**src/rtl/clock_set_ctrl.sv**
```systemverilog
// clock_set_ctrl: hh:mm:ss register owner for the 24 h clock.
// It advances time on tick_1hz in RUN. Three keys step the set mode and
// increment or decrement the selected field. The per-field blank flags make
// the field being set blink on the display.
module clock_set_ctrl #(
  parameter int unsigned TIMEOUT_TICKS = 10,
  parameter int unsigned HOUR_MAX      = 23
) (
  input  logic       CLOCK_50,
  input  logic       rst,
  input  logic       tick_1hz,
  input  logic       tick_2hz,
  input  logic       key_mode,
  input  logic       key_inc,
  input  logic       key_dec,
  output logic [4:0] hour,
  output logic [5:0] minute,
  output logic [5:0] second,
  output logic [1:0] mode,
  output logic [2:0] blank
);

  localparam logic [1:0] RUN     = 2'd0;
  localparam logic [1:0] SET_HR  = 2'd1;
  localparam logic [1:0] SET_MIN = 2'd2;
  localparam logic [1:0] SET_SEC = 2'd3;

  localparam int unsigned CW = $clog2(TIMEOUT_TICKS + 1);

  localparam logic [5:0] HMAX = 6'(HOUR_MAX);
  localparam logic [5:0] MMAX = 6'd59;

  // Key bit order: [2]=mode [1]=inc [0]=dec
  logic [2:0] key_s1, key_s2, key_s3, key_pulse;
  logic       mode_p, inc_p, dec_p;

  logic [CW-1:0] count, count_n;
  logic          phase, phase_n;
  logic [1:0]    mode_n;
  logic [4:0]    hour_n;
  logic [5:0]    minute_n, second_n;
  logic [2:0]    blank_n;
  logic          inc_only, dec_only;

  // Wrapping single-field step, used for setting; never carries.
  function automatic logic [5:0] step(input logic [5:0] v,
                                      input logic [5:0] vmax,
                                      input logic       up);
    if (up) step = (v == vmax) ? 6'd0 : v + 6'd1;
    else    step = (v == 6'd0) ? vmax : v - 6'd1;
  endfunction

  // Two-flop synchronizer, edge detector and registered one-cycle pulse.
  always_ff @(posedge CLOCK_50) begin
    if (rst) begin
      key_s1    <= '0;
      key_s2    <= '0;
      key_s3    <= '0;
      key_pulse <= '0;
    end else begin
      key_s1    <= {key_mode, key_inc, key_dec};
      key_s2    <= key_s1;
      key_s3    <= key_s2;
      key_pulse <= key_s2 & ~key_s3;
    end
  end

  assign mode_p   = key_pulse[2];
  assign inc_p    = key_pulse[1];
  assign dec_p    = key_pulse[0];
  assign inc_only = inc_p & ~dec_p;
  assign dec_only = dec_p & ~inc_p;

  // Next-state logic for mode, timeout, blink phase and time fields.
  always_comb begin
    mode_n   = mode;
    count_n  = count;
    phase_n  = phase;
    hour_n   = hour;
    minute_n = minute;
    second_n = second;

    if (tick_2hz) phase_n = ~phase;

    if (mode_p) begin
      // Mode key wins over inc/dec and over a coincident timeout expiry.
      unique case (mode)
        RUN:     mode_n = SET_HR;
        SET_HR:  mode_n = SET_MIN;
        SET_MIN: mode_n = SET_SEC;
        default: mode_n = RUN;
      endcase
      count_n = '0;
      if (mode_n != RUN) phase_n = 1'b0;
    end else if (mode != RUN) begin
      if (inc_p || dec_p) begin
        count_n = '0;
        if (inc_only || dec_only) begin
          unique case (mode)
            SET_HR:  hour_n   = 5'(step({1'b0, hour}, HMAX, inc_only));
            SET_MIN: minute_n = step(minute, MMAX, inc_only);
            default: second_n = step(second, MMAX, inc_only);
          endcase
        end
      end else if (tick_1hz) begin
        if (count == CW'(TIMEOUT_TICKS - 1)) begin
          mode_n  = RUN;
          count_n = '0;
        end else begin
          count_n = count + CW'(1);
        end
      end
    end

    // Full carry chain resolves in one edge, e.g. 23:59:59 -> 00:00:00.
    if (mode == RUN && tick_1hz) begin
      if (second == MMAX) begin
        second_n = '0;
        if (minute == MMAX) begin
          minute_n = '0;
          hour_n   = ({1'b0, hour} == HMAX) ? 5'd0 : hour + 5'd1;
        end else begin
          minute_n = minute + 6'd1;
        end
      end else begin
        second_n = second + 6'd1;
      end
    end

    blank_n = phase_n ? {mode_n == SET_HR, mode_n == SET_MIN, mode_n == SET_SEC}
                      : 3'b000;
  end

  // State and output registers.
  always_ff @(posedge CLOCK_50) begin
    if (rst) begin
      mode   <= RUN;
      count  <= '0;
      phase  <= 1'b0;
      hour   <= '0;
      minute <= '0;
      second <= '0;
      blank  <= '0;
    end else begin
      mode   <= mode_n;
      count  <= count_n;
      phase  <= phase_n;
      hour   <= hour_n;
      minute <= minute_n;
      second <= second_n;
      blank  <= blank_n;
    end
  end

endmodule
```
**config.mk**
```make
export PLATFORM = asap7
export DESIGN_NAME = clock_set_ctrl
export DESIGN_NICKNAME = d
export VERILOG_FILES = /design/src/rtl/clock_set_ctrl.sv
export SDC_FILE = /design/constraint.sdc
export NUM_CORES = 1
export LEC_CHECK = 0
export BUFFER_PORTS_ARGS = -buffer_cell BUFx4_ASAP7_75t_R
export CELL_PAD_IN_SITES_DETAIL_PLACEMENT = 1
export CELL_PAD_IN_SITES_GLOBAL_PLACEMENT = 2
export CORE_ASPECT_RATIO = 0.5
export CORE_MARGIN = 1
export CORE_UTILIZATION = 41
export CORNER = TC
export DETAILED_ROUTE_END_ITERATION = 16
export PLACE_DENSITY_LB_ADDON = 0.25
export RECOVER_POWER = 50
export SYNTH_ARGS = -nofsm -noshare
export SYNTH_HDL_FRONTEND = slang
export SYNTH_SLANG_ARGS = --single-unit
```
**constraint.sdc**
```tcl
# times in ps, capacitances in fF
create_clock -name CLOCK_50 -period 470 [get_ports CLOCK_50]
set_input_delay 70.5 -clock CLOCK_50 [delete_from_list [all_inputs] [get_ports CLOCK_50]]
set_output_delay 70.5 -clock CLOCK_50 [all_outputs]
set_load 2 [all_outputs]
```
==> results.md <==
* Status: completed
* Final WL at 644 um
* Netlist cell types at 30
* M4 routed WL at ~40 um
* Worst-path cell chain: OR4x1 > OR4x2 > OAI21x1 > AND4x1 > OA21x2
* Setup TNS at 0 ps
* Fin crit share at 67.0%
* Pwr dens at 5240 mW/mm^2
* Sequential share of the synthesized area at 34.0%
* Clk slew on worst S/H paths at 23 ps
* CP max-delay cell: DFFHQNx1
* # IOs at 29
* Final nets at 300
* Top cells by area, synth: DFFHQNx1 34%, AO21x1 6.0%, OA21x2 5.2%
* Share of layout cells above drive strength 1 at between 30% and 40%
* Router iterations before antenna repair at 2
* Area grow syn2layout at 9.85%
* H-tree depth at 2
* Post-DP HPWL at 500 um
* FP Rows at 23
* Post-route DRC at 0
* Final hold vios at 0
* Post-route clock skew at ~3.3 ps
* Detail Route M3 WL at 294 um
* Die Ht at between 8 and 9 um
* Worst hold-check path type: in2reg
* Synthesized area per cell at 0.122 sq um
* Min Hold Slack at 39.6 ps
* Routed vias at around 2.4k
* Worst-Margin Slew at 110 ps
* Share of the synthesized area in the top cell type at 34.0%
* Slew Viols, Final at 0
* M2 Routed Length at 286 um
* Ant diodes at 0
* Detail Route Antenna Nets at 0
* Crit. End Element: flip-flop
* Worst skew pair latency at 56 ps
* First-pass GRT wire length at 1070 um
* Slew HR at between 60% and 70%
* Final Util at 46.4%
* Post-Syn Area at 33.5 sq um
* Via density at approximately 7.2
* Buffers and inverters on the worst path at 0
* Die ar. at 124 sq um
* CTS resizes at 0
* RSZ-0062 raised after global routing: no
* Synth async-reset ratio at 0%
* Clock sinks at 39
* Fillers at around 540
* Largest delay share family, worst path: simple AND/OR/NAND/NOR gates
* Seq cells post-synth at 39
* Required @ worst endpoint at 515 ps
* TritonCTS clock tree: done
* Cts bufs inserted at 5
* FMAX at around 3200 MHz
* Critical path launch point type: flip-flop
* Total of max-cap violations at 0
* PortBufs at 28
* Grt ovf at 0
* Cells after synthesis at 274
* Postcts setup bufs at 0
* Period minus WS final at between 300 and 400 ps
* Synthesis Warnings at 1
* Starting density of the core at between 40% and 50%
* Hold_buf cts at 0
* Vias in the first global route at between 2k and 2.5k
* CP Max Fanout at 14
* Core Footprint at 79.1 sq um
* Final-report setup violation count at 0
* Critical path arrival at 359 ps
* Top Layer Used: M5
* Chip width at 14.8 um
* Clock Root Buffer: BUFx4
* Yosys top cell by area: DFFHQNx1
* Main synth FF type: DFFHQNx1
* Leakage power at 36.4 nW
* GPL Wtd Cong at 0.503
* Detailed router's first-iteration violation count at 63
* Delay of the slowest critical-path stage at 78 ps
* GRT Total Usage at under 10%
* CP Class: reg2reg
* Per-cell routed wire length at 1.90 um
* VDD IR-drop max at 1.83 mV
* Synth Net Count at 281
* Pin count of the biggest net entering global routing at 15
* CTS Buffer Depth at 2
power by group:
group / internal [mW] / total [mW] / switching, mW
registers: 0.102 / 0.107 / 0.00489
clock network: 0.0223 / 0.0546 / 0.0323
logic: 0.0168 / 0.0310 / 0.0142
total: 0.141 / 0.192 / 0.0514
cell usage in the layout, fill, tap and decap left out:
cell type,n
AND2x2,18
AND3x1,19
AND4x1,4
AND4x2,1
AND5x1,4
AO21x1,23
AO221x1,2
AO22x1,1
AO32x1,1
AOI211x1,2
AOI21x1,12
BUFx2,3
BUFx4,32
DFFHQNx1,39
INVx1,33
INVx3,1
NAND2x1,10
NAND3x1,1
NOR2x1,15
OA211x2,5
OA21x2,17
OA221x2,1
OA22x2,1
OAI21x1,9
OAI22x1,1
OR2x2,3
OR3x1,15
OR4x1,8
OR4x2,1
XNOR2x2,9
XOR2x2,2
sequential cells by signal, indices dropped and copies added, names as in the netlist:
name       count
blank          3
count          4
hour           5
key_pulse      3
key_s1         3
key_s2         3
key_s3         3
minute         6
mode           2
phase          1
second         6
kinds of logic (layout without fill, tap and decap cells):
family / count (synthesis) / count (layout) / synth area share (%)
and+or+nand+nor: 99 / 99 / 27.1
AOI/OAI and AO/OA: 75 / 75 / 24.5
buffers and inverters: 50 / 69 / 9.11
DFF: 39 / 39 / 34.0
xor gates and xnor gates: 11 / 11 / 5.27
through the flow:
step	setup slack, ps	cells	total power [mW]	instance area (sq um)
after floorplan	181	274	0.137	33.5
after global placement	162	332	0.142	36.1
after detailed placement	156	332	0.142	36.1
after CTS	156	339	0.194	36.8
after global routing	146	339	0.199	36.8
final	155	339	0.192	36.8
per-layer routing:
metal,GRT usage (%),vias to the layer above
M7,0,-
M6,0,0
M4,2.20,25
M1,-,976
M3,12.7,95
M2,16.1,1342
M5,2.23,0
area by class of cell:
cell class / instances / area, sq um / area share [%]
inverters: 33 / 1.44 / 3.93
well taps: 46 / 1.34 / 3.65
clock inverters: 1 / 0.0729 / 0.198
clock buffers: 6 / 0.583 / 1.59
flip-flops and latches: 39 / 11.4 / 30.9
repair buffers: 29 / 2.90 / 7.89
multi-input cells: 185 / 19.0 / 51.8
synth_stat cells (2+ instances only):
master    instances
AND3x1           19
OR3x1            15
AOI211x1          2
OA211x2           5
INVx1            33
AOI21x1          12
OAI21x1           9
AND4x1            4
AND5x1            4
BUFx2            12
AO221x1           2
AND2x2           18
BUFx6f            5
OR2x2             3
AO21x1           23
NAND2x1          10
DFFHQNx1         39
OR4x1             8
XNOR2x2           9
NOR2x1           15
XOR2x2            2
OA21x2           17
worst paths after layout:
kind	cells past startpoint	from	slack, ps	to
worst max-delay path	5	second[1]	155	minute[3]
worst min-delay path	2	key_inc	40	key_s1[1]
worst max register to register	5	second[1]	155	minute[3]
worst min register to register	1	key_s1[1]	47	key_s2[1]
Power figures use the tool's default switching activity.
